The PDK used here is IHP SG13G2 with a modified .lib file: the timing, capacitance and power values were changed, while the .lef, .gds and wire RC files are unchanged. All results below are for the modified .lib, and differ from what the original PDK gives.

## src/rtl/leak_rmc_input_filter_pkg.sv

```systemverilog
// -----------------------------------------------------------------------------
// leak_rmc_input_filter_pkg
//
// Purpose:
//   Shared definitions for the leak / RMC input conditioning stage that feeds
//   the master power sequencer. It holds the debounce state codes, the default
//   timing parameters, the oStatus bit positions and a small decode helper.
//
// Contents:
//   deb_state_e         2-bit debounce FSM state code (also exported on debug)
//   *_DEF localparams   default prescaler / debounce / pulse settings
//   DEB_CNT_W           width of the per-channel debounce counter
//   ST_* localparams    oStatus sticky bit indices
//   deb_level()         filtered level implied by a debounce state
// -----------------------------------------------------------------------------
package leak_rmc_input_filter_pkg;

    // The code values are visible on oDBG_Deb_State, so they are fixed here.
    // Bit [1] is 0 on the "high" side (STABLE_HI, PEND_LO) and 1 on the
    // "low" side (STABLE_LO, PEND_HI).
    typedef enum logic [1:0] {
        DEB_STABLE_HI = 2'd0,
        DEB_PEND_LO   = 2'd1,
        DEB_STABLE_LO = 2'd2,
        DEB_PEND_HI   = 2'd3
    } deb_state_e;

    localparam int unsigned CLK_PER_MS_DEF    = 2000; // 2 MHz clock -> 1 ms
    localparam int unsigned LEAK_DEB_MS_DEF   = 10;
    localparam int unsigned RMC_DEB_MS_DEF    = 20;
    localparam int unsigned CLR_PULSE_CYC_DEF = 4;

    localparam int DEB_CNT_W = 16;

    localparam int ST_LARGE_SEEN = 0;
    localparam int ST_SMALL_SEEN = 1;
    localparam int ST_RMC_LOST   = 2;
    localparam int ST_CLR_REJECT = 3;

    // While pending, the filtered level still holds the old stable value.
    function automatic logic deb_level(input deb_state_e s);
        return (s == DEB_STABLE_HI) || (s == DEB_PEND_LO);
    endfunction

endpackage

```

## src/rtl/leak_rmc_input_filter_debounce_ms.sv

```systemverilog
// -----------------------------------------------------------------------------
// debounce_ms
//
// Purpose:
//   One input conditioning channel: a 2-FF synchronizer followed by a 4-state
//   debounce FSM that only lets the filtered level follow a new raw level once
//   it has held for DEB_MS millisecond ticks.
//
// Parameters:
//   DEB_MS       number of ms ticks a new level must hold
//   RESET_LEVEL  level of the synchronizer and filtered output in reset
//
// Ports:
//   iClk       in   module clock
//   iRst_n     in   asynchronous active-low reset
//   i_ms_tick  in   1-cycle pulse once per millisecond
//   i_raw      in   raw asynchronous input
//   o_filt     out  debounced level
//   o_state    out  current debounce state code (deb_state_e)
// -----------------------------------------------------------------------------
module debounce_ms
    import leak_rmc_input_filter_pkg::*;
#(
    parameter int unsigned DEB_MS      = LEAK_DEB_MS_DEF,
    parameter logic        RESET_LEVEL = 1'b1
) (
    input  logic       iClk,
    input  logic       iRst_n,
    input  logic       i_ms_tick,
    input  logic       i_raw,
    output logic       o_filt,
    output logic [1:0] o_state
);

    localparam deb_state_e            RST_STATE = RESET_LEVEL ? DEB_STABLE_HI : DEB_STABLE_LO;
    localparam logic [DEB_CNT_W-1:0]  DEB_LIMIT = DEB_CNT_W'(DEB_MS);

    logic                 r_sync1;
    logic                 r_sync2;
    deb_state_e           r_state;
    deb_state_e           w_state_nxt;
    logic [DEB_CNT_W-1:0] r_cnt;
    logic [DEB_CNT_W-1:0] w_cnt_nxt;
    logic [DEB_CNT_W-1:0] w_cnt_inc;

    // Synchronizer resets to the channel's idle level so that reset release
    // does not look like an edge on an input that is sitting at idle.
    always_ff @(posedge iClk or negedge iRst_n) begin
        if (!iRst_n) begin
            r_sync1 <= RESET_LEVEL;
            r_sync2 <= RESET_LEVEL;
        end else begin
            r_sync1 <= i_raw;
            r_sync2 <= r_sync1;
        end
    end

    always_ff @(posedge iClk or negedge iRst_n) begin
        if (!iRst_n) begin
            r_state <= RST_STATE;
            r_cnt   <= '0;
        end else begin
            r_state <= w_state_nxt;
            r_cnt   <= w_cnt_nxt;
        end
    end

    // Saturating increment: a huge DEB_MS must never see the counter wrap.
    assign w_cnt_inc = (r_cnt == '1) ? r_cnt : r_cnt + 1'b1;

    // A level return while pending takes priority over a tick in the same
    // cycle. The tick that completes the count moves straight to the new
    // stable state, so the filtered level flips on that edge.
    always_comb begin
        w_state_nxt = r_state;
        w_cnt_nxt   = r_cnt;
        case (r_state)
            DEB_STABLE_HI: begin
                if (!r_sync2) begin
                    w_state_nxt = DEB_PEND_LO;
                    w_cnt_nxt   = '0;
                end
            end
            DEB_PEND_LO: begin
                if (r_sync2) begin
                    w_state_nxt = DEB_STABLE_HI;
                    w_cnt_nxt   = '0;
                end else if (i_ms_tick) begin
                    if (w_cnt_inc >= DEB_LIMIT) begin
                        w_state_nxt = DEB_STABLE_LO;
                        w_cnt_nxt   = '0;
                    end else begin
                        w_cnt_nxt   = w_cnt_inc;
                    end
                end
            end
            DEB_STABLE_LO: begin
                if (r_sync2) begin
                    w_state_nxt = DEB_PEND_HI;
                    w_cnt_nxt   = '0;
                end
            end
            DEB_PEND_HI: begin
                if (!r_sync2) begin
                    w_state_nxt = DEB_STABLE_LO;
                    w_cnt_nxt   = '0;
                end else if (i_ms_tick) begin
                    if (w_cnt_inc >= DEB_LIMIT) begin
                        w_state_nxt = DEB_STABLE_HI;
                        w_cnt_nxt   = '0;
                    end else begin
                        w_cnt_nxt   = w_cnt_inc;
                    end
                end
            end
            default: begin
                w_state_nxt = RST_STATE;
                w_cnt_nxt   = '0;
            end
        endcase
    end

    // Decoded from the state register alone (a single bit), so it is glitch-free.
    assign o_filt  = deb_level(r_state);
    assign o_state = r_state;

endmodule

```

## src/rtl/leak_rmc_input_filter.sv

```systemverilog
// -----------------------------------------------------------------------------
// leak_rmc_input_filter
//
// Purpose:
//   Conditioning stage in front of the master power sequencer. Debounces the
//   raw large-leak, small-leak and RMC power-enable inputs against a 1 ms
//   tick, latches the large leak, keeps sticky status bits and turns a BMC
//   clear request into a fixed-width latch-clear pulse.
//
// Ports:
//   iClk                  in   module clock (2 MHz)
//   iRst_n                in   asynchronous active-low reset
//   iLarge_Leak_N_raw     in   raw large-leak detect, active-low, async
//   iSmall_Leak_N_raw     in   raw small-leak detect, active-low, async
//   iRMC_PWR_Enable_raw   in   raw rack power enable, async
//   iBMC_Clear            in   BMC clear request level, sync to iClk
//   oLarge_Leak_Detect_N  out  filtered + latched large leak, active-low
//   oSmall_Leak_Detect_N  out  filtered small leak, active-low, not latched
//   oRMC_PWR_Enable       out  filtered RMC enable
//   oLatch_Clear          out  clear pulse to the sequencer
//   oStatus[3:0]          out  sticky: large seen, small seen, RMC lost,
//                              clear rejected
//   oDBG_Deb_State[5:0]   out  debounce states: [1:0] large, [3:2] small,
//                              [5:4] RMC
// -----------------------------------------------------------------------------
module leak_rmc_input_filter
    import leak_rmc_input_filter_pkg::*;
#(
    parameter int unsigned CLK_PER_MS    = CLK_PER_MS_DEF,
    parameter int unsigned LEAK_DEB_MS   = LEAK_DEB_MS_DEF,
    parameter int unsigned RMC_DEB_MS    = RMC_DEB_MS_DEF,
    parameter int unsigned CLR_PULSE_CYC = CLR_PULSE_CYC_DEF
) (
    input  logic       iClk,
    input  logic       iRst_n,
    input  logic       iLarge_Leak_N_raw,
    input  logic       iSmall_Leak_N_raw,
    input  logic       iRMC_PWR_Enable_raw,
    input  logic       iBMC_Clear,
    output logic       oLarge_Leak_Detect_N,
    output logic       oSmall_Leak_Detect_N,
    output logic       oRMC_PWR_Enable,
    output logic       oLatch_Clear,
    output logic [3:0] oStatus,
    output logic [5:0] oDBG_Deb_State
);

    localparam int PRESC_W = (CLK_PER_MS > 1) ? $clog2(CLK_PER_MS) : 1;
    localparam logic [PRESC_W-1:0] PRESC_MAX = PRESC_W'(CLK_PER_MS - 1);
    localparam int PULSE_W = $clog2(CLR_PULSE_CYC + 1);
    localparam logic [PULSE_W-1:0] PULSE_LOAD = PULSE_W'(CLR_PULSE_CYC);

    // ---------------------------------------------------------------------
    // Millisecond prescaler
    // ---------------------------------------------------------------------
    logic [PRESC_W-1:0] r_presc;
    logic               w_ms_tick;

    assign w_ms_tick = (r_presc == PRESC_MAX);

    always_ff @(posedge iClk or negedge iRst_n) begin
        if (!iRst_n) begin
            r_presc <= '0;
        end else if (w_ms_tick) begin
            r_presc <= '0;
        end else begin
            r_presc <= r_presc + 1'b1;
        end
    end

    // ---------------------------------------------------------------------
    // Debounce channels
    // ---------------------------------------------------------------------
    logic       w_filt_large;
    logic       w_filt_small;
    logic       w_filt_rmc;
    logic [1:0] w_st_large;
    logic [1:0] w_st_small;
    logic [1:0] w_st_rmc;

    debounce_ms #(
        .DEB_MS      (LEAK_DEB_MS),
        .RESET_LEVEL (1'b1)
    ) u_deb_large (
        .iClk      (iClk),
        .iRst_n    (iRst_n),
        .i_ms_tick (w_ms_tick),
        .i_raw     (iLarge_Leak_N_raw),
        .o_filt    (w_filt_large),
        .o_state   (w_st_large)
    );

    debounce_ms #(
        .DEB_MS      (LEAK_DEB_MS),
        .RESET_LEVEL (1'b1)
    ) u_deb_small (
        .iClk      (iClk),
        .iRst_n    (iRst_n),
        .i_ms_tick (w_ms_tick),
        .i_raw     (iSmall_Leak_N_raw),
        .o_filt    (w_filt_small),
        .o_state   (w_st_small)
    );

    debounce_ms #(
        .DEB_MS      (RMC_DEB_MS),
        .RESET_LEVEL (1'b0)
    ) u_deb_rmc (
        .iClk      (iClk),
        .iRst_n    (iRst_n),
        .i_ms_tick (w_ms_tick),
        .i_raw     (iRMC_PWR_Enable_raw),
        .o_filt    (w_filt_rmc),
        .o_state   (w_st_rmc)
    );

    // ---------------------------------------------------------------------
    // Event detection, latch, status and clear handshake
    //
    // Clear handshake: the request is the registered rising edge of
    // iBMC_Clear, alive for exactly one cycle (r_clr_req). In that cycle it
    // is either accepted (filtered large leak and RMC enable both high, no
    // pulse running), rejected (either filtered level low, no pulse running)
    // or dropped (pulse already running). Accept clears the latch and status
    // and loads the pulse counter, so oLatch_Clear is high for CLR_PULSE_CYC
    // cycles starting on the next cycle. A level held high is one request.
    // ---------------------------------------------------------------------
    logic               r_small_prev;
    logic               r_rmc_prev;
    logic               r_clr_prev;
    logic               r_clr_req;
    logic               r_large_latch;
    logic [3:0]         r_status;
    logic [PULSE_W-1:0] r_pulse_cnt;

    logic               w_large_set;
    logic               w_small_fall;
    logic               w_rmc_fall;
    logic               w_clr_rise;
    logic               w_pulse_active;
    logic               w_clr_ok;
    logic               w_clr_accept;
    logic               w_clr_reject;
    logic               w_latch_nxt;
    logic [3:0]         w_status_nxt;
    logic [PULSE_W-1:0] w_pulse_nxt;

    assign w_large_set    = ~w_filt_large;
    assign w_small_fall   = r_small_prev & ~w_filt_small;
    assign w_rmc_fall     = r_rmc_prev & ~w_filt_rmc;
    assign w_clr_rise     = iBMC_Clear & ~r_clr_prev;
    assign w_pulse_active = (r_pulse_cnt != '0);
    assign w_clr_ok       = w_filt_large & w_filt_rmc;
    assign w_clr_accept   = r_clr_req & ~w_pulse_active & w_clr_ok;
    assign w_clr_reject   = r_clr_req & ~w_pulse_active & ~w_clr_ok;

    // Clears are applied first and events afterwards, so an event arriving
    // in the same cycle as an accepted clear leaves its bit set.
    always_comb begin
        w_latch_nxt  = r_large_latch;
        w_status_nxt = r_status;
        w_pulse_nxt  = r_pulse_cnt;

        if (w_clr_accept) begin
            w_latch_nxt  = 1'b0;
            w_status_nxt = 4'b0000;
            w_pulse_nxt  = PULSE_LOAD;
        end else if (w_pulse_active) begin
            w_pulse_nxt  = r_pulse_cnt - 1'b1;
        end

        if (w_clr_reject) begin
            w_status_nxt[ST_CLR_REJECT] = 1'b1;
        end
        if (w_large_set) begin
            w_latch_nxt                 = 1'b1;
            w_status_nxt[ST_LARGE_SEEN] = 1'b1;
        end
        if (w_small_fall) begin
            w_status_nxt[ST_SMALL_SEEN] = 1'b1;
        end
        if (w_rmc_fall) begin
            w_status_nxt[ST_RMC_LOST]   = 1'b1;
        end
    end

    always_ff @(posedge iClk or negedge iRst_n) begin
        if (!iRst_n) begin
            r_small_prev  <= 1'b1;
            r_rmc_prev    <= 1'b0;
            r_clr_prev    <= 1'b0;
            r_clr_req     <= 1'b0;
            r_large_latch <= 1'b0;
            r_status      <= 4'b0000;
            r_pulse_cnt   <= '0;
        end else begin
            r_small_prev  <= w_filt_small;
            r_rmc_prev    <= w_filt_rmc;
            r_clr_prev    <= iBMC_Clear;
            r_clr_req     <= w_clr_rise;
            r_large_latch <= w_latch_nxt;
            r_status      <= w_status_nxt;
            r_pulse_cnt   <= w_pulse_nxt;
        end
    end

    // The filtered term makes the large output fall on the same edge the
    // debounce completes; the latch then holds it low afterwards.
    assign oLarge_Leak_Detect_N = ~(r_large_latch | ~w_filt_large);
    assign oSmall_Leak_Detect_N = w_filt_small;
    assign oRMC_PWR_Enable      = w_filt_rmc;
    assign oLatch_Clear         = w_pulse_active;
    assign oStatus              = r_status;
    assign oDBG_Deb_State       = {w_st_rmc, w_st_small, w_st_large};

endmodule
```

## config.mk

```make
export PLATFORM = ihp-sg13g2
export DESIGN_NAME = leak_rmc_input_filter
export DESIGN_NICKNAME = d
export VERILOG_FILES = /design/src/rtl/leak_rmc_input_filter_pkg.sv /design/src/rtl/leak_rmc_input_filter_debounce_ms.sv /design/src/rtl/leak_rmc_input_filter.sv
export SDC_FILE = /design/constraint.sdc
export NUM_CORES = 1
export LEC_CHECK = 0
export BUFFER_PORTS_ARGS = -buffer_cell sg13g2_buf_2
export CAP_MARGIN = 0
export CELL_PAD_IN_SITES_DETAIL_PLACEMENT = 1
export CELL_PAD_IN_SITES_GLOBAL_PLACEMENT = 1
export CORE_UTILIZATION = 44
export DETAILED_ROUTE_END_ITERATION = 8
export GPL_ROUTABILITY_DRIVEN = 0
export GPL_TIMING_DRIVEN = 0
export LIB_FILES = /design/modified/sg13g2_stdcell_typ_1p20V_25C.lib
export PLACE_DENSITY_LB_ADDON = 0.1
export SKIP_CTS_REPAIR_TIMING = 1
export SLEW_MARGIN = 15
export SYNTH_ARGS = -nofsm -noshare
export SYNTH_HDL_FRONTEND = slang
export SYNTH_SLANG_ARGS = --single-unit
```

## constraint.sdc

```tcl
create_clock -name iClk -period 1.2 [get_ports iClk]
set_input_delay 0 -clock iClk [delete_from_list [all_inputs] [get_ports iClk]]
set_output_delay 0 -clock iClk [all_outputs]
set_load 0.02 [all_outputs]
```

## ihp-sg13g2_excerpts/config.mk

```make
# Excerpt of ihp-sg13g2/config.mk
# The design's config.mk overrides what is set with ?=.
export DONT_USE_CELLS += \
sg13g2_lgcp_1 \
sg13g2_sighold \
sg13g2_slgcp_1 \
sg13g2_dfrbp_2
export MIN_ROUTING_LAYER    ?= Metal2
export MAX_ROUTING_LAYER    ?= Metal5
```

## ihp-sg13g2_excerpts/tech.lef

```lef
# Excerpt of ihp-sg13g2/lef/sg13g2_tech.lef
LAYER Metal2
  TYPE ROUTING ;
  DIRECTION VERTICAL ;
  PITCH 0.48 ;
  WIDTH 0.20 ;
END Metal2
LAYER Metal3
  TYPE ROUTING ;
  DIRECTION HORIZONTAL ;
  PITCH 0.42 ;
  WIDTH 0.20 ;
END Metal3
LAYER Metal4
  TYPE ROUTING ;
  DIRECTION VERTICAL ;
  PITCH 0.48 ;
  WIDTH 0.20 ;
END Metal4
LAYER Metal5
  TYPE ROUTING ;
  DIRECTION HORIZONTAL ;
  PITCH 0.42 ;
  WIDTH 0.20 ;
END Metal5
# Excerpt of ihp-sg13g2/lef/sg13g2_stdcell.lef
SITE CoreSite
  CLASS CORE ;
  SIZE 0.48 BY 3.78 ;
END CoreSite
```

## ihp-sg13g2_excerpts/setRC.tcl

```tcl
# Excerpt of ihp-sg13g2/setRC.tcl
# Resistance in kohm and capacitance in pF, per um of wire. Final timing uses extracted values instead.
set_layer_rc -layer Metal2 -resistance 2.53519E-03 -capacitance 1.69121E-04
set_layer_rc -layer Metal3 -resistance 1.54329E-03 -capacitance 1.82832E-04
set_layer_rc -layer Metal4 -resistance 6.31424E-04 -capacitance 1.66454E-04
set_layer_rc -layer Metal5 -resistance 6.84051E-04 -capacitance 8.57431E-05
set_wire_rc -signal -resistance 2.07259E-03 -capacitance 1.73072E-04
set_wire_rc -clock -resistance 2.48603E-03 -capacitance 1.44812E-04
```

## ihp-sg13g2_excerpts/modified/cells.lib

```liberty
/* Modified .lib (not the original IHP SG13G2 values) */
/* An excerpt, not the whole library; the values are the modified ones that the flow read. It holds,
   for a selection of cell families, the type with the most instances after synthesis of the first
   run. It also covers part of the worst setup path after layout of the first run. Some of that
   path's arcs have their delay table, with only the index points near the path's slews and loads.
   Of an arc's conditions, only those that set its delay on the path are kept. The other tables are
   samples, cut to their first index points. Everything else is left out. */
/* /design/modified/sg13g2_stdcell_typ_1p20V_25C.lib (modified) */
library (sg13g2_stdcell_typ_1p20V_25C) {
  delay_model : table_lookup;
  capacitive_load_unit (1,pf);
  leakage_power_unit : "1pW";
  time_unit : "1ns";
  voltage_unit : "1V";
  input_threshold_pct_fall : 50;
  input_threshold_pct_rise : 50;
  nom_voltage : 1.2;
  output_threshold_pct_fall : 50;
  output_threshold_pct_rise : 50;
  slew_lower_threshold_pct_fall : 20;
  slew_lower_threshold_pct_rise : 20;
  slew_upper_threshold_pct_fall : 80;
  slew_upper_threshold_pct_rise : 80;
  power_lut_template (POWER_7x7ds1) {
    variable_1 : input_transition_time;
    variable_2 : total_output_net_capacitance;
  }
  lu_table_template (TIMING_DELAY_7x7ds1) {
    variable_1 : input_net_transition;
    variable_2 : total_output_net_capacitance;
  }
  power_lut_template (passive_POWER_7x1ds1) {
    variable_1 : input_transition_time;
  }
  cell (sg13g2_a22oi_1) {
    area : 10.8486;
    cell_leakage_power : 168.027;
    pin (Y) {
      direction : "output";
      function : "!((A1*A2)+(B1*B2))";
      max_capacitance : 0.3;
      timing () {
        related_pin : "B1";
        timing_sense : negative_unate;
        timing_type : combinational;
        when : "(A1 * !A2)";
        cell_rise (TIMING_DELAY_7x7ds1) {
          index_1 ("0.0186, 0.0966");
          index_2 ("0.001, 0.0234, 0.039");
          values ( \
            "0.0387683, 0.128714, 0.19005", \
            "0.0595636, 0.153154, 0.214681" \
          );
        }
      }
    }
    pin (A1) {
      direction : "input";
      capacitance : 0.00310361;
      rise_capacitance : 0.00308057;
      fall_capacitance : 0.00312665;
    }
    pin (A2) {
      direction : "input";
      capacitance : 0.00309569;
      rise_capacitance : 0.00314706;
      fall_capacitance : 0.00304433;
    }
    pin (B1) {
      direction : "input";
      capacitance : 0.00303787;
      rise_capacitance : 0.00317505;
      fall_capacitance : 0.0029007;
    }
    pin (B2) {
      direction : "input";
      capacitance : 0.00301539;
      rise_capacitance : 0.00307879;
      fall_capacitance : 0.002952;
    }
  }
  cell (sg13g2_and2_1) {
    area : 9.072;
    cell_leakage_power : 136.234;
    pin (X) {
      direction : "output";
      function : "(A*B)";
      max_capacitance : 0.3;
      timing () {
        related_pin : "A";
        timing_sense : positive_unate;
        timing_type : combinational;
        cell_rise (TIMING_DELAY_7x7ds1) {
          index_1 ("0.0186, 0.0966");
          index_2 ("0.001, 0.0234");
          values ( \
            "0.0616567, 0.125626", \
            "0.0915931, 0.156468" \
          );
        }
      }
      internal_power () {
        related_pin : "B";
        rise_power (POWER_7x7ds1) {
          index_1 ("0.0186, 0.0966, 0.174");
          index_2 ("0.001, 0.0234");
          values ( \
            "0.0107275, 0.01128", \
            "0.010389, 0.0108836", \
            "0.0103274, 0.0107397" \
          );
        }
      }
    }
    pin (A) {
      direction : "input";
      capacitance : 0.00249171;
      rise_capacitance : 0.00249348;
      fall_capacitance : 0.00248993;
    }
    pin (B) {
      direction : "input";
      capacitance : 0.0024854;
      rise_capacitance : 0.00253771;
      fall_capacitance : 0.00243309;
    }
  }
  cell (sg13g2_buf_1) {
    area : 7.2576;
    cell_leakage_power : 155.547;
    pin (X) {
      direction : "output";
      function : "A";
      max_capacitance : 0.3;
    }
    pin (A) {
      direction : "input";
      capacitance : 0.00239919;
      rise_capacitance : 0.00243029;
      fall_capacitance : 0.00236809;
    }
  }
  cell (sg13g2_buf_2) {
    area : 9.072;
    pin (X) {
      direction : "output";
      function : "A";
      max_capacitance : 0.6;
      timing () {
        related_pin : "A";
        timing_sense : positive_unate;
        timing_type : combinational;
        cell_fall (TIMING_DELAY_7x7ds1) {
          index_1 ("0.0186, 0.0966, 0.174");
          index_2 ("0.001, 0.0468, 0.078");
          values ( \
            "0.0708153, 0.142179, 0.182939", \
            "0.112901, 0.185773, 0.226632", \
            "0.140571, 0.215652, 0.256688" \
          );
        }
      }
    }
    pin (A) {
      direction : "input";
      capacitance : 0.00277642;
      rise_capacitance : 0.00282278;
      fall_capacitance : 0.00273005;
    }
  }
  cell (sg13g2_dfrbpq_1) {
    area : 48.9888;
    cell_leakage_power : 893.403;
    pin (Q) {
      direction : "output";
      function : "IQ";
      max_capacitance : 0.3;
    }
    pin (CLK) {
      direction : "input";
      capacitance : 0.00293586;
      rise_capacitance : 0.00314751;
      fall_capacitance : 0.00268893;
      internal_power () {
        rise_power (passive_POWER_7x1ds1) {
          index_1 ("0.0186, 0.0966");
          values ( \
            "0.0141399, 0.0136454" \
          );
        }
      }
    }
    pin (D) {
      direction : "input";
      capacitance : 0.0015048;
      rise_capacitance : 0.0014941;
      fall_capacitance : 0.0015155;
    }
    pin (RESET_B) {
      direction : "input";
      capacitance : 0.00539186;
      rise_capacitance : 0.00540239;
      fall_capacitance : 0.00538308;
    }
    ff (IQ,IQN) {
      clear : "RESET_B'";
      clocked_on : "CLK";
      next_state : "D";
    }
  }
  cell (sg13g2_dfrbpq_2) {
    area : 50.8032;
    pin (Q) {
      direction : "output";
      function : "IQ";
      max_capacitance : 0.6;
      timing () {
        related_pin : "CLK";
        timing_sense : non_unate;
        timing_type : rising_edge;
        cell_rise (TIMING_DELAY_7x7ds1) {
          index_1 ("0.0186, 0.0966");
          index_2 ("0.001, 0.0468");
          values ( \
            "0.194276, 0.277524", \
            "0.237832, 0.321071" \
          );
        }
      }
    }
    pin (CLK) {
      direction : "input";
      capacitance : 0.0029458;
      rise_capacitance : 0.00315781;
      fall_capacitance : 0.00269845;
    }
    pin (D) {
      direction : "input";
      capacitance : 0.00150868;
      rise_capacitance : 0.00149813;
      fall_capacitance : 0.00151923;
    }
    pin (RESET_B) {
      direction : "input";
      capacitance : 0.00543856;
      rise_capacitance : 0.00544954;
      fall_capacitance : 0.00542942;
    }
    ff (IQ,IQN) {
      clear : "RESET_B'";
      clocked_on : "CLK";
      next_state : "D";
    }
  }
  cell (sg13g2_inv_1) {
    area : 5.4432;
    cell_leakage_power : 80.6441;
    pin (Y) {
      direction : "output";
      function : "!(A)";
      max_capacitance : 0.3;
      timing () {
        related_pin : "A";
        timing_sense : negative_unate;
        timing_type : combinational;
        cell_rise (TIMING_DELAY_7x7ds1) {
          index_1 ("0.0186, 0.0966");
          index_2 ("0.001, 0.0234");
          values ( \
            "0.0213873, 0.0882928", \
            "0.0414267, 0.132474" \
          );
        }
      }
    }
    pin (A) {
      direction : "input";
      capacitance : 0.00275275;
      rise_capacitance : 0.00280243;
      fall_capacitance : 0.00270308;
    }
  }
  cell (sg13g2_mux2_1) {
    area : 18.144;
    cell_leakage_power : 418.776;
    pin (X) {
      direction : "output";
      function : "(!S*A0)+(S*A1)";
      max_capacitance : 0.3;
      timing () {
        related_pin : "A0";
        timing_sense : positive_unate;
        timing_type : combinational;
        cell_rise (TIMING_DELAY_7x7ds1) {
          index_1 ("0.0186, 0.0966");
          index_2 ("0.001, 0.0234, 0.039");
          values ( \
            "0.0777625, 0.147273, 0.190965", \
            "0.112718, 0.182556, 0.226343" \
          );
        }
      }
    }
    pin (A0) {
      direction : "input";
      capacitance : 0.00336447;
      rise_capacitance : 0.00341584;
      fall_capacitance : 0.00331308;
    }
    pin (A1) {
      direction : "input";
      capacitance : 0.00349038;
      rise_capacitance : 0.00354155;
      fall_capacitance : 0.00343921;
    }
    pin (S) {
      direction : "input";
      capacitance : 0.00611088;
      rise_capacitance : 0.00616687;
      fall_capacitance : 0.00605488;
    }
  }
  cell (sg13g2_nand2_1) {
    area : 7.2576;
    cell_leakage_power : 96.6823;
    pin (Y) {
      direction : "output";
      function : "!(A*B)";
      max_capacitance : 0.3;
    }
    pin (A) {
      direction : "input";
      capacitance : 0.00314566;
      rise_capacitance : 0.00319113;
      fall_capacitance : 0.0031002;
    }
    pin (B) {
      direction : "input";
      capacitance : 0.00324615;
      rise_capacitance : 0.00337467;
      fall_capacitance : 0.00311762;
    }
  }
  cell (sg13g2_nand3_1) {
    area : 9.072;
    pin (Y) {
      direction : "output";
      function : "!(A*B*C)";
      max_capacitance : 0.3;
      timing () {
        related_pin : "C";
        timing_sense : negative_unate;
        timing_type : combinational;
        cell_fall (TIMING_DELAY_7x7ds1) {
          index_1 ("0.174, 0.3294");
          index_2 ("0.001, 0.0234, 0.039");
          values ( \
            "0.0928968, 0.23267, 0.320703", \
            "0.114622, 0.274749, 0.367853" \
          );
        }
      }
    }
    pin (A) {
      direction : "input";
      capacitance : 0.00313895;
      rise_capacitance : 0.00317816;
      fall_capacitance : 0.00309974;
    }
    pin (B) {
      direction : "input";
      capacitance : 0.00328034;
      rise_capacitance : 0.00339525;
      fall_capacitance : 0.00316544;
    }
    pin (C) {
      direction : "input";
      capacitance : 0.0032473;
      rise_capacitance : 0.00337927;
      fall_capacitance : 0.00311532;
    }
  }
  cell (sg13g2_nand4_1) {
    area : 10.8864;
    pin (Y) {
      direction : "output";
      function : "!(A*B*C*D)";
      max_capacitance : 0.3;
      timing () {
        related_pin : "B";
        timing_sense : negative_unate;
        timing_type : combinational;
        cell_fall (TIMING_DELAY_7x7ds1) {
          index_1 ("0.0186, 0.0966");
          index_2 ("0.001, 0.0234");
          values ( \
            "0.0662376, 0.231754", \
            "0.0903072, 0.261539" \
          );
        }
      }
    }
    pin (A) {
      direction : "input";
      capacitance : 0.00312942;
      rise_capacitance : 0.00316369;
      fall_capacitance : 0.00309514;
    }
    pin (B) {
      direction : "input";
      capacitance : 0.00328127;
      rise_capacitance : 0.00338661;
      fall_capacitance : 0.00317592;
    }
    pin (C) {
      direction : "input";
      capacitance : 0.00330169;
      rise_capacitance : 0.00342088;
      fall_capacitance : 0.00318249;
    }
    pin (D) {
      direction : "input";
      capacitance : 0.00326928;
      rise_capacitance : 0.00340218;
      fall_capacitance : 0.00313639;
    }
  }
  cell (sg13g2_nor2_1) {
    area : 7.2576;
    cell_leakage_power : 86.2404;
    pin (Y) {
      direction : "output";
      function : "!(A+B)";
      max_capacitance : 0.3;
      internal_power () {
        related_pin : "B";
        rise_power (POWER_7x7ds1) {
          index_1 ("0.0186, 0.0966");
          index_2 ("0.001, 0.0234");
          values ( \
            "0.00291996, 0.00346611", \
            "0.00281092, 0.003135" \
          );
        }
      }
    }
    pin (A) {
      direction : "input";
      capacitance : 0.00279743;
      rise_capacitance : 0.00277121;
      fall_capacitance : 0.00282365;
    }
    pin (B) {
      direction : "input";
      capacitance : 0.00268554;
      rise_capacitance : 0.00275335;
      fall_capacitance : 0.00261771;
    }
  }
  cell (sg13g2_nor4_2) {
    area : 21.7728;
    pin (Y) {
      direction : "output";
      function : "!(A+B+C+D)";
      max_capacitance : 0.6;
      timing () {
        related_pin : "C";
        timing_sense : negative_unate;
        timing_type : combinational;
        cell_rise (TIMING_DELAY_7x7ds1) {
          index_1 ("0.0186, 0.0966");
          index_2 ("0.001, 0.0468, 0.078");
          values ( \
            "0.0695321, 0.278545, 0.41872", \
            "0.0875254, 0.298398, 0.438998" \
          );
        }
      }
    }
    pin (A) {
      direction : "input";
      capacitance : 0.00529817;
      rise_capacitance : 0.00523696;
      fall_capacitance : 0.00535937;
    }
    pin (B) {
      direction : "input";
      capacitance : 0.00525979;
      rise_capacitance : 0.00524383;
      fall_capacitance : 0.00527574;
    }
    pin (C) {
      direction : "input";
      capacitance : 0.0052183;
      rise_capacitance : 0.00524414;
      fall_capacitance : 0.00519245;
    }
    pin (D) {
      direction : "input";
      capacitance : 0.00509125;
      rise_capacitance : 0.00526119;
      fall_capacitance : 0.00492132;
    }
  }
  cell (sg13g2_o21ai_1) {
    area : 9.072;
    cell_leakage_power : 226.686;
    pin (Y) {
      direction : "output";
      function : "!((A1+A2)*B1)";
      max_capacitance : 0.3;
      timing () {
        related_pin : "A1";
        timing_sense : negative_unate;
        timing_type : combinational;
        cell_rise (TIMING_DELAY_7x7ds1) {
          index_1 ("0.0186, 0.0966, 0.174");
          index_2 ("0.001, 0.0234");
          values ( \
            "0.0842203, 0.28177", \
            "0.120139, 0.3226", \
            "0.143494, 0.357544" \
          );
        }
      }
    }
    pin (A1) {
      direction : "input";
      capacitance : 0.00404586;
      rise_capacitance : 0.00415702;
      fall_capacitance : 0.0039347;
    }
    pin (A2) {
      direction : "input";
      capacitance : 0.00400872;
      rise_capacitance : 0.00423305;
      fall_capacitance : 0.00378439;
    }
    pin (B1) {
      direction : "input";
      capacitance : 0.00385156;
      rise_capacitance : 0.00395954;
      fall_capacitance : 0.00374357;
    }
  }
  cell (sg13g2_or4_1) {
    area : 14.5152;
    cell_leakage_power : 158.86;
    pin (X) {
      direction : "output";
      function : "(A+B+C+D)";
      max_capacitance : 0.3;
      timing () {
        related_pin : "B";
        timing_sense : positive_unate;
        timing_type : combinational;
        cell_fall (TIMING_DELAY_7x7ds1) {
          index_1 ("0.0186, 0.0966");
          index_2 ("0.001, 0.0234, 0.039");
          values ( \
            "0.184951, 0.273623, 0.315685", \
            "0.212008, 0.30084, 0.343086" \
          );
        }
      }
    }
    pin (A) {
      direction : "input";
      capacitance : 0.00279488;
      rise_capacitance : 0.0028091;
      fall_capacitance : 0.00278065;
    }
    pin (B) {
      direction : "input";
      capacitance : 0.00269692;
      rise_capacitance : 0.00273483;
      fall_capacitance : 0.00265902;
    }
    pin (C) {
      direction : "input";
      capacitance : 0.00266154;
      rise_capacitance : 0.0027166;
      fall_capacitance : 0.00260649;
    }
    pin (D) {
      direction : "input";
      capacitance : 0.00257287;
      rise_capacitance : 0.0026855;
      fall_capacitance : 0.00246025;
    }
  }
  cell (sg13g2_xor2_1) {
    area : 14.5152;
    cell_leakage_power : 280.922;
    pin (X) {
      direction : "output";
      function : "(A^B)";
      max_capacitance : 0.3;
      timing () {
        related_pin : "A";
        timing_sense : non_unate;
        timing_type : combinational;
        cell_rise (TIMING_DELAY_7x7ds1) {
          index_1 ("0.0186, 0.0966");
          index_2 ("0.001, 0.0234");
          values ( \
            "0.0475682, 0.15444", \
            "0.0707451, 0.181251" \
          );
        }
      }
    }
    pin (A) {
      direction : "input";
      capacitance : 0.00528565;
      rise_capacitance : 0.00534856;
      fall_capacitance : 0.00522273;
    }
    pin (B) {
      direction : "input";
      capacitance : 0.00472476;
      rise_capacitance : 0.00479943;
      fall_capacitance : 0.00465009;
    }
  }
}
```

Results with the modified .lib:
; ---- Cells and area after synthesis of the first run, for the excerpt's cell types
[synth_cells_by_type]
columns = cell, n, total_area_um2
row1 = dfrbpq_1, 82, 4017.1
row2 = and2_1, 27, 244.9
row3 = inv_1, 24, 130.6
row4 = nor2_1, 20, 145.2
row5 = nand2_1, 19, 137.9
row6 = o21ai_1, 15, 136.1
row7 = nand4_1, 14, 152.4
row8 = nand3_1, 13, 117.9
row9 = a22oi_1, 12, 130.2
row10 = xor2_1, 5, 72.6
row11 = buf_1, 4, 29.0
row12 = mux2_1, 3, 54.4
row13 = nor4_2, 2, 43.5
row14 = or4_1, 2, 29.0
row15 = buf_2, 2, 18.1
row16 = other types (11), 71, 722.1
row17 = total, 315, 6181.2

; ---- Cell delays on the worst setup path of the routed design of the first run
; With extracted wires. A load is pins plus wire; the timer also models wire resistance, so a delay can differ from the table's value at that load.
[layout_path_start]
kind = register -> register
launch_clock_arrival_ns = 0.4025
[layout_arcs]
columns = cell, arc, edges, input_wire_delay_ns, input_slew_ns, load_pF, cell_delay_ns, out_arrival_ns
row1 = dfrbpq_2, CLK->Q, rise->rise, 0.0000, 0.0428, 0.0158, 0.2346, 0.6372
row2 = nand4_1, B->Y, rise->fall, 0.0002, 0.0523, 0.0116, 0.1562, 0.7936
row3 = buf_2, A->X, fall->fall, 0.0001, 0.1489, 0.0138, 0.1523, 0.9460
row4 = or4_1, B->X, fall->fall, 0.0002, 0.0432, 0.0182, 0.2615, 1.2078
row5 = buf_2, A->X, fall->fall, 0.0004, 0.0956, 0.0196, 0.1418, 1.3499
row6 = nor4_2, C->Y, fall->rise, 0.0005, 0.0505, 0.0206, 0.1664, 1.5169
row7 = nand3_1, C->Y, rise->fall, 0.0001, 0.1774, 0.0035, 0.1089, 1.6259
row8 = a22oi_1, B1->Y, fall->rise, 0.0000, 0.0698, 0.0026, 0.0589, 1.6848
[layout_path_end]
t_arrival_ns = 1.6848
required_time_ns = 1.4668
setup_slack_ns = -0.2180

Results with the modified .lib:
==> results of run 1 <==
==> critical path: stages, from the launching register on <==
cell	delay (ns)
dfrbpq_2	0.23
nand4_1	0.16
buf_2	0.15
or4_1	0.26
buf_2	0.14
nor4_2	0.17
nand3_1	0.11
a22oi_1	0.06
==> worst paths after layout <==
kind	to	slack, ns	depth (start not counted)
hold reg to reg	u_deb_small.r_sync2	0.23	0
min in group iClk	u_deb_rmc.r_sync1	0.13	2
setup reg to reg	u_deb_small.r_cnt[2]	-0.22	7
hold / removal	u_deb_rmc.r_sync2	0.08	2
setup / recovery	u_deb_small.r_cnt[2]	-0.22	7
max in group asynchronous	u_deb_rmc.r_cnt[11]	0.44	4
==> per-layer routing <==
metal / part of all wire, % / GRT usage, % / routed length, um
Metal2: 56 / 14.3 / 5610
Metal3: 43 / 9.40 / 4350
Metal4: 1.2 / 0 / 124
Metal5: 0 / 0 / 0
==> flip-flops by register name, indices dropped and copies added (netlist names), 2 cells and up <==
signal               cells
u_deb_large.r_cnt       16
u_deb_rmc.r_cnt         16
u_deb_small.r_cnt       16
r_presc                 11
oStatus                  3
r_pulse_cnt              3
u_deb_large.o_state      2
u_deb_rmc.o_state        2
u_deb_small.o_state      2
==> cells in the final DEF, fill, tap and decap left out, types with 4 or more instances in the layout <==
master         synthesis  final
nor4_1                10      8
inv_1                 24     24
xor2_1                 5      5
dlygate4sd3_1          0      4
a21o_1                 5      5
nand2b_1              10     10
buf_8                  0     23
nor4_2                 2      4
nor2_1                20     18
xnor2_1                4      4
dfrbpq_2               0     10
nor2b_1               16     13
buf_2                  2     40
nor3_1                11     10
dfrbpq_1              82     72
nand4_1               14     14
nand2_1               19     16
buf_1                  4     42
o21ai_1               15     15
and2_1                27     27
a21oi_1               10      7
nand3_1               13     13
a22oi_1               12     12
==> cell type report <==
cell class / instances / area [um^2] / share of cell area (%)
timing repair buffer: 76 / 806 / 10.6
buffer: 6 / 78.0 / 1.02
clock buffer: 32 / 526 / 6.90
sequential: 82 / 4040 / 52.9
multi-input combinational: 202 / 2050 / 26.9
inverter: 24 / 131 / 1.71
==> where the power goes <==
group | total [uW] | switching [uW] | internal [uW]
sequential | 4710 | 9.38 | 4700
clock | 2610 | 748 | 1860
combinational | 219 | 97.0 | 122
total | 7550 | 855 | 6690
==> per-stage QoR <==
stage	TNS, ns	hold slack [ns]	area, um^2	setup WS, ns	utilization [%]
floorplan	-0.286	0.0374	6210	-0.0250	-
global placement	-38.73	0.107	6390	-0.393	47.7
detailed placement	-15.81	0.108	6520	-0.578	48.7
CTS	-16.24	-0.320	7050	-0.579	52.7
global route	-9.85	0.0741	7620	-0.288	56.9
finish	-5.72	0.0758	7620	-0.218	56.9
==> logic make-up after synthesis <==
| group | Yosys count | synth area share (%) |
|---|---|---|
| AO/OA/AOI/OAI | 42 | 6.80 |
| XOR/XNOR | 9 | 2.11 |
| buffers and inverters | 31 | 3.11 |
| flip-flops | 82 | 65.0 |
| multiplexers | 3 | 0.881 |
| AND/OR/NAND/NOR | 148 | 22.1 |
==> results.toml, run 1 <==
[cells_and_area]
nets = 415
fillers = 829
layout-drive-gt1-share_pct = 22.5
layout.cells.non_filler = 422
area_delta_synth_final_pct = 23.3
antenna_cells = 0

[setup_path]
worstPathArrival_ns = 1.68
path_class = "flop to flop"
end_kind = "flop"
crit_start = "r_presc[8]"
worstPathMaxFanout = 4
worstReg2RegStart = "r_presc[8]"
required_ns = 1.47
start_kind = "flop"

[sta]
skew_ns = 0.00986
setup_viol = 49
drv_fanout = 1
finalCritPeriodShare_pct = 118
hold_violations = 0
max_freq_mhz = 705
slew_headroom_pct = 88.7
finalCriticalPeriod_ns = 1.42
slew_viol_final = 0
rsz0062_at_grt = "true"
max_slew.worst_pin.slew_ns = 0.283
finalWorstSetupSlack_ns = -0.218

[clock_tree]
clkSlewWorstSetupHoldPaths_ns = 0.04
htreeDepth = 4
clk-insertion-delay-late_ns = 0.41
cts_sinks = 82
root_buffer = "buf_4"
numCtsBuffers = 17
clk_path_buf_depth = 2
cts_tree = "built"

[flow_run]
max_cap_violations = 0

[place]
portBuffers = 19
dpl.cell_count = 353
post-dp-hpwl_um = 6820

[power]
vdd_drop_max_mv = 13.9
power_uw = 7550
power_density_nw_per_um2 = 990
p_leak_uw = 0.649

[drt]
routed_wl_um = 10100
remaining_drc_errors = 0
first_iter_violations = 86
dr_total_vias = 2554
ant_nets = 0
first_pass_iters = 4
wl_per_cell_um = 23.9
via_per_inst = 6.05

[floorplan]
initial_core_util_pct = 46.2
dieArea_um2 = 23600
rows = 30
die_w_um = 154
nWellTaps = 0
io_pins = 20
die_y_um = 154
core_um2 = 13400

[synth]
ys_top_cells_by_count = "82 x dfrbpq_1, 27 x and2_1, 24 x inv_1"
synth_area_leaders = "dfrbpq_1 65%, and2_1 4.0%, nand4_1 2.5%"
synth_seq_cells = 82
ys.flop_type = "dfrbpq_1"
synth_warnings = 1
seq_area_frac_synth_pct = 65.0
synth_most_common_cell = "dfrbpq_1"
syn_nets = 321
synth_area_per_cell_um2 = 19.6
synth_cell_types = 26
syn-cell-area_um2 = 6180
synthCells = 315
yosysTopAreaCell = "dfrbpq_1"
synth_top_cell_area_share_pct = 65.0

[grt]
grt_pass1_wl_um = 15800
grt_max_degree = 17
grt_overflow = 0
grt_use_total_pct = 5.78
grt_pass1_vias = 2668
grt_antenna_before_repair = 0

[hold_path]
hp-class = "primary input to async pin"

[status]
status = "finished with violations"
violations = "fanout limit, setup timing"
Note: power is estimated with default switching activity, not from simulation.
==> inputs of run 2 (changes only) <==
clock period = 1.3 ns   (was 1.2 ns; I/O delays follow)
Results with the modified .lib:
==> results.toml, run 2 (synthesis results as in run 1) <==
[drt]
via_per_inst = 5.97
first_iter_violations = 75
ant_nets = 0
first_pass_iters = 4
dr_total_vias = 2441
remaining_drc_errors = 0
routed_wl_um = 9580
wl_per_cell_um = 23.4

[sta]
skew_ns = 0.00330
rsz0062_at_grt = "true"
finalWorstSetupSlack_ns = -0.0882
drv_fanout = 1
finalSetupTns_ns = -1.25
finalCritPeriodShare_pct = 107
finalCriticalPeriod_ns = 1.39
slew_headroom_pct = 88.3
max_slew.worst_pin.slew_ns = 0.294
setup_viol = 22
hold_violations = 0
slew_viol_final = 0
max_freq_mhz = 720

[cells_and_area]
area_delta_synth_final_pct = 20.3
fillers = 825
seqCellArea_um2 = 4030
final_common_cell = "dfrbpq_1"
reg.largest.list = "u_deb_large.r_cnt x16, u_deb_rmc.r_cnt x16, u_deb_small.r_cnt x16"
nets = 403
layout.cells.non_filler = 409
layout-drive-gt1-share_pct = 20.0
antenna_cells = 0
layout_common_cells = "74 x dfrbpq_1, 37 x buf_2, 33 x buf_1"
multi_input_area_um2 = 2010

[floorplan]
rows = 30
nWellTaps = 0
initial_core_util_pct = 46.2
io_pins = 20
die_y_um = 154
core_um2 = 13400
dieArea_um2 = 23600
die_w_um = 154

[clock_tree]
clk_path_buf_depth = 2
numCtsBuffers = 17
cts_tree = "built"
htreeDepth = 4
cts_sinks = 82
clkSlewWorstSetupHoldPaths_ns = 0.04
root_buffer = "buf_4"
clk-insertion-delay-late_ns = 0.40

[power]
p_leak_uw = 0.676
vdd_drop_max_mv = 8.47
power_density_nw_per_um2 = 932

[place]
portBuffers = 19
dpl_worst_slack_ns = -0.568
post-dp-hpwl_um = 6620
dpl.cell_count = 352

[setup_path]
reg2reg_to = "u_deb_large.r_cnt[3]"
end_kind = "flop"
worstPathArrival_ns = 1.65
start_kind = "flop"
worstPathMaxFanout = 5
worstReg2RegStart = "r_presc[0]"
reg2reg_depth = 8
path_class = "flop to flop"
required_ns = 1.56
rrSetupSlack_ns = -0.09

[hold_path]
hold_start = "iRMC_PWR_Enable_raw"
whs_endpoint = "u_deb_rmc.r_sync1"
holdPathStages = 2
hp-class = "primary input to flop"

[status]
violations = "fanout limit, setup timing"
status = "finished with violations"

[grt]
grt_pass1_wl_um = 15600
grt_pass1_vias = 2592
grt_max_degree = 17
grt_use_total_pct = 5.74
grt_overflow = 0
grt_antenna_before_repair = 0

[flow_run]
max_cap_violations = 0
-- run 2: cell count changes in the layout (fill, tap and decap cells not counted), sizes merged --
cell  before  now
buf      110   97
-- run 2: worst max-delay path by stage --
| stage | cells after the start | slack (ns) | end | startpoint |
|---|---|---|---|---|
| final | 8 | -0.09 | u_deb_large.r_cnt[3] | r_presc[0] |
| after global routing | 9 | -0.18 | u_deb_small.r_cnt[14] | r_presc[0] |
| after CTS | 7 | -0.57 | u_deb_small.r_cnt[13] | r_presc[0] |
| after detailed placement | 7 | -0.57 | u_deb_small.r_cnt[12] | r_presc[0] |
| after global placement | 5 | -0.35 | u_deb_small.r_cnt[6] | r_presc[1] |
| after floorplan | 6 | 0.02 | u_deb_rmc.r_cnt[1] | r_presc[0] |
-- run 2: metal layers --
metal / vias to the layer above / global-route usage [%] / wire length (um)
Metal1: 1330 / - / -
Metal2: 1109 / 15.0 / 5610
Metal3: 2 / 8.72 / 3960
Metal4: 0 / 0 / 1
Metal5: - / 0 / 0
-- run 2: final cells by class --
class	count	share of cell area, %
sequential	82	54.2
buffer	6	1.24
multi-input combinational	202	27.1
timing repair buffer	64	8.76
clock buffer	31	6.98
inverter	24	1.76
-- run 2: report_power, final --
part / switching [uW] / total, uW / internal (uW)
logic: 84.6 / 190 / 106
registers: 7.83 / 4350 / 4340
clock network: 685 / 2390 / 1710
-- run 2: stage by stage --
stage	utilization [%]	area, um^2	hold slack, ns	power, uW
after global routing	55.5	7440	0.111	7120
final	55.5	7440	0.137	6930
after CTS	52.3	7000	-0.322	6890
after global placement	47.5	6350	0.107	4510
after detailed placement	48.4	6480	0.108	4520
after floorplan	-	6180	0.0374	4450
-- run 2: critical path: stages (launching register included) --
cell and delay [ns]:
dfrbpq_2 0.24, nand4_1 0.13, buf_4 0.13, nor4_2 0.16, buf_8 0.14, buf_1 0.08, nand4_1 0.17, buf_1 0.14
a22oi_1 0.05
==> inputs of run 3 (changes only) <==
RECOVER_POWER = 50   (was not set)
SYNTH_HIERARCHICAL = 1   (was not set)
Results with the modified .lib:
==> results.toml, run 3 <==
[synth]
syn_nets = 327
seq_area_frac_synth_pct = 63.8
synth_area_per_cell_um2 = 19.6
synthCells = 321
synth_warnings = 6
synth_most_common_cell = "dfrbpq_1"
synth_cell_types = 28
synth_area_leaders = "dfrbpq_1 64%, and2_1 5.9%, o21ai_1 3.2%"
synth_seq_cells = 82
ys.flop_type = "dfrbpq_1"
yosysTopAreaCell = "dfrbpq_1"
synth_top_cell_area_share_pct = 63.8
syn-cell-area_um2 = 6300
ys_top_cells_by_count = "82 x dfrbpq_1, 41 x and2_1, 26 x nand2_1"

[clock_tree]
cts_tree = "built"
numCtsBuffers = 17
clk_path_buf_depth = 2
clkSlewWorstSetupHoldPaths_ns = 0.04
root_buffer = "buf_4"
htreeDepth = 4
clk-insertion-delay-late_ns = 0.41
cts_sinks = 82

[place]
post-dp-hpwl_um = 7040
portBuffers = 19
dpl_worst_slack_ns = -0.421

[sta]
max_freq_mhz = 651
max_slew.worst_pin.slew_ns = 0.371
slew_headroom_pct = 85.2
whs_ns = 0.0876
finalSetupTns_ns = -7.34
rsz0062_at_grt = "true"
finalWorstSetupSlack_ns = -0.236
finalCriticalPeriod_ns = 1.54
skew_ns = 0.00428
drv_fanout = 1
slew_viol_final = 0
finalCritPeriodShare_pct = 118
hold_violations = 0
setup_viol = 50

[setup_path]
end_kind = "flop"
worstReg2RegStart = "r_presc[0]"
worstPathMaxFanout = 6
worstPathArrival_ns = 1.80
required_ns = 1.57
rrSetupSlack_ns = -0.24
path_class = "flop to flop"
crit_start = "r_presc[0]"
start_kind = "flop"
reg2reg_to = "u_deb_rmc/r_cnt[1]"
reg2reg_depth = 10

[drt]
routed_wl_um = 10300
ant_nets = 0
via_per_inst = 5.96
first_iter_violations = 97
wl_per_cell_um = 24.3
remaining_drc_errors = 0
first_pass_iters = 4
dr_total_vias = 2534

[cells_and_area]
layout-drive-gt1-share_pct = 17.9
reg.largest.list = "u_deb_large/r_cnt x16, u_deb_rmc/r_cnt x16, u_deb_small/r_cnt x16"
fin_util_pct = 54.3
area_delta_synth_final_pct = 20.2
final_common_cell = "dfrbpq_1"
layout_common_cells = "78 x dfrbpq_1, 43 x buf_1, 40 x and2_1"
nets = 419
antenna_cells = 0

[floorplan]
die_w_um = 155
initial_core_util_pct = 45.2
nWellTaps = 0
rows = 31
core_um2 = 13900
die_y_um = 155
dieArea_um2 = 23900
io_pins = 20

[grt]
grt_max_degree = 17
grt_pass1_wl_um = 16800
grt_overflow = 0
grt_antenna_before_repair = 0
grt_use_total_pct = 6.18
grt_pass1_vias = 2689

[power]
power_density_nw_per_um2 = 1050
p_leak_uw = 0.719
vdd_drop_max_mv = 15.3

[hold_path]
hp-class = "primary input to async pin"

[flow_run]
max_cap_violations = 0

[status]
violations = "fanout limit, setup timing"
status = "finished with violations"
-- run 3: metal layers --
metal | share of wire [%] | GRT usage, % | vias to the layer above | wire, um
Metal3 | 42 | 9.54 | 20 | 4290
Metal5 | 0 | 0 | - | 0
Metal1 | - | - | 1373 | -
Metal2 | 58 | 15.9 | 1141 | 5960
Metal4 | 0.65 | 0 | 0 | 67
-- run 3: power breakdown --
group	switching, uW	total, uW	internal, uW
Clock	702	2410	1710
Combinational	441	1030	586
Sequential	68.5	4530	4460
Total	1210	7970	6760
-- run 3: cells by family (layout without fill, tap and decap cells) --
| kind of cell | count (synthesis) | in the layout | share of synthesized area, % |
|---|---|---|---|
| and+or+nand+nor | 140 | 140 | 20.6 |
| DFF | 82 | 82 | 63.8 |
| AOI/OAI and AO/OA | 56 | 56 | 9.07 |
| buffers and inverters | 28 | 132 | 2.91 |
| xor gates and xnor gates | 12 | 12 | 2.77 |
| muxes | 3 | 3 | 0.864 |
-- run 3: metrics by stage --
stage	area (um^2)	instances	power, uW
2_1_floorplan	6310	321	5010
3_3_place_gp	6480	340	5240
3_5_place_dp	6600	357	5290
4_1_cts	7120	388	7690
5_1_grt	7570	425	8250
6_report	7570	425	7970
-- run 3: layout make-up --
type | instances | area, um^2
sequential | 82 | 4020
clock buffer | 31 | 519
buffer | 5 | 58.1
inverter | 23 | 142
timing repair buffer | 73 | 702
multi-input combinational | 211 | 2120
fill | 884 | 6380
-- run 3: worst max-delay path by stage --
| stage | to | slack (ns) | cells after the start |
|---|---|---|---|
| final | u_deb_rmc/r_cnt[1] | -0.24 | 10 |
| after global routing | u_deb_rmc/r_cnt[3] | -0.37 | 8 |
| after CTS | u_deb_rmc/r_cnt[11] | -0.44 | 10 |
| after detailed placement | u_deb_rmc/r_cnt[11] | -0.42 | 10 |
| after global placement | r_presc[9] | -0.25 | 1 |
| after floorplan | u_deb_rmc/r_cnt[10] | 0.0009 | 9 |
-- run 3: worst max-delay path, stage by stage, from the launching register on --
cell and delay [ns]:
dfrbpq_2 0.23, and4_1 0.17, buf_8 0.10, and2_2 0.11, inv_2 0.03, nor2_2 0.10, nand3b_1 0.10, o21ai_1 0.20
buf_1 0.16, o21ai_1 0.13, o21ai_1 0.08
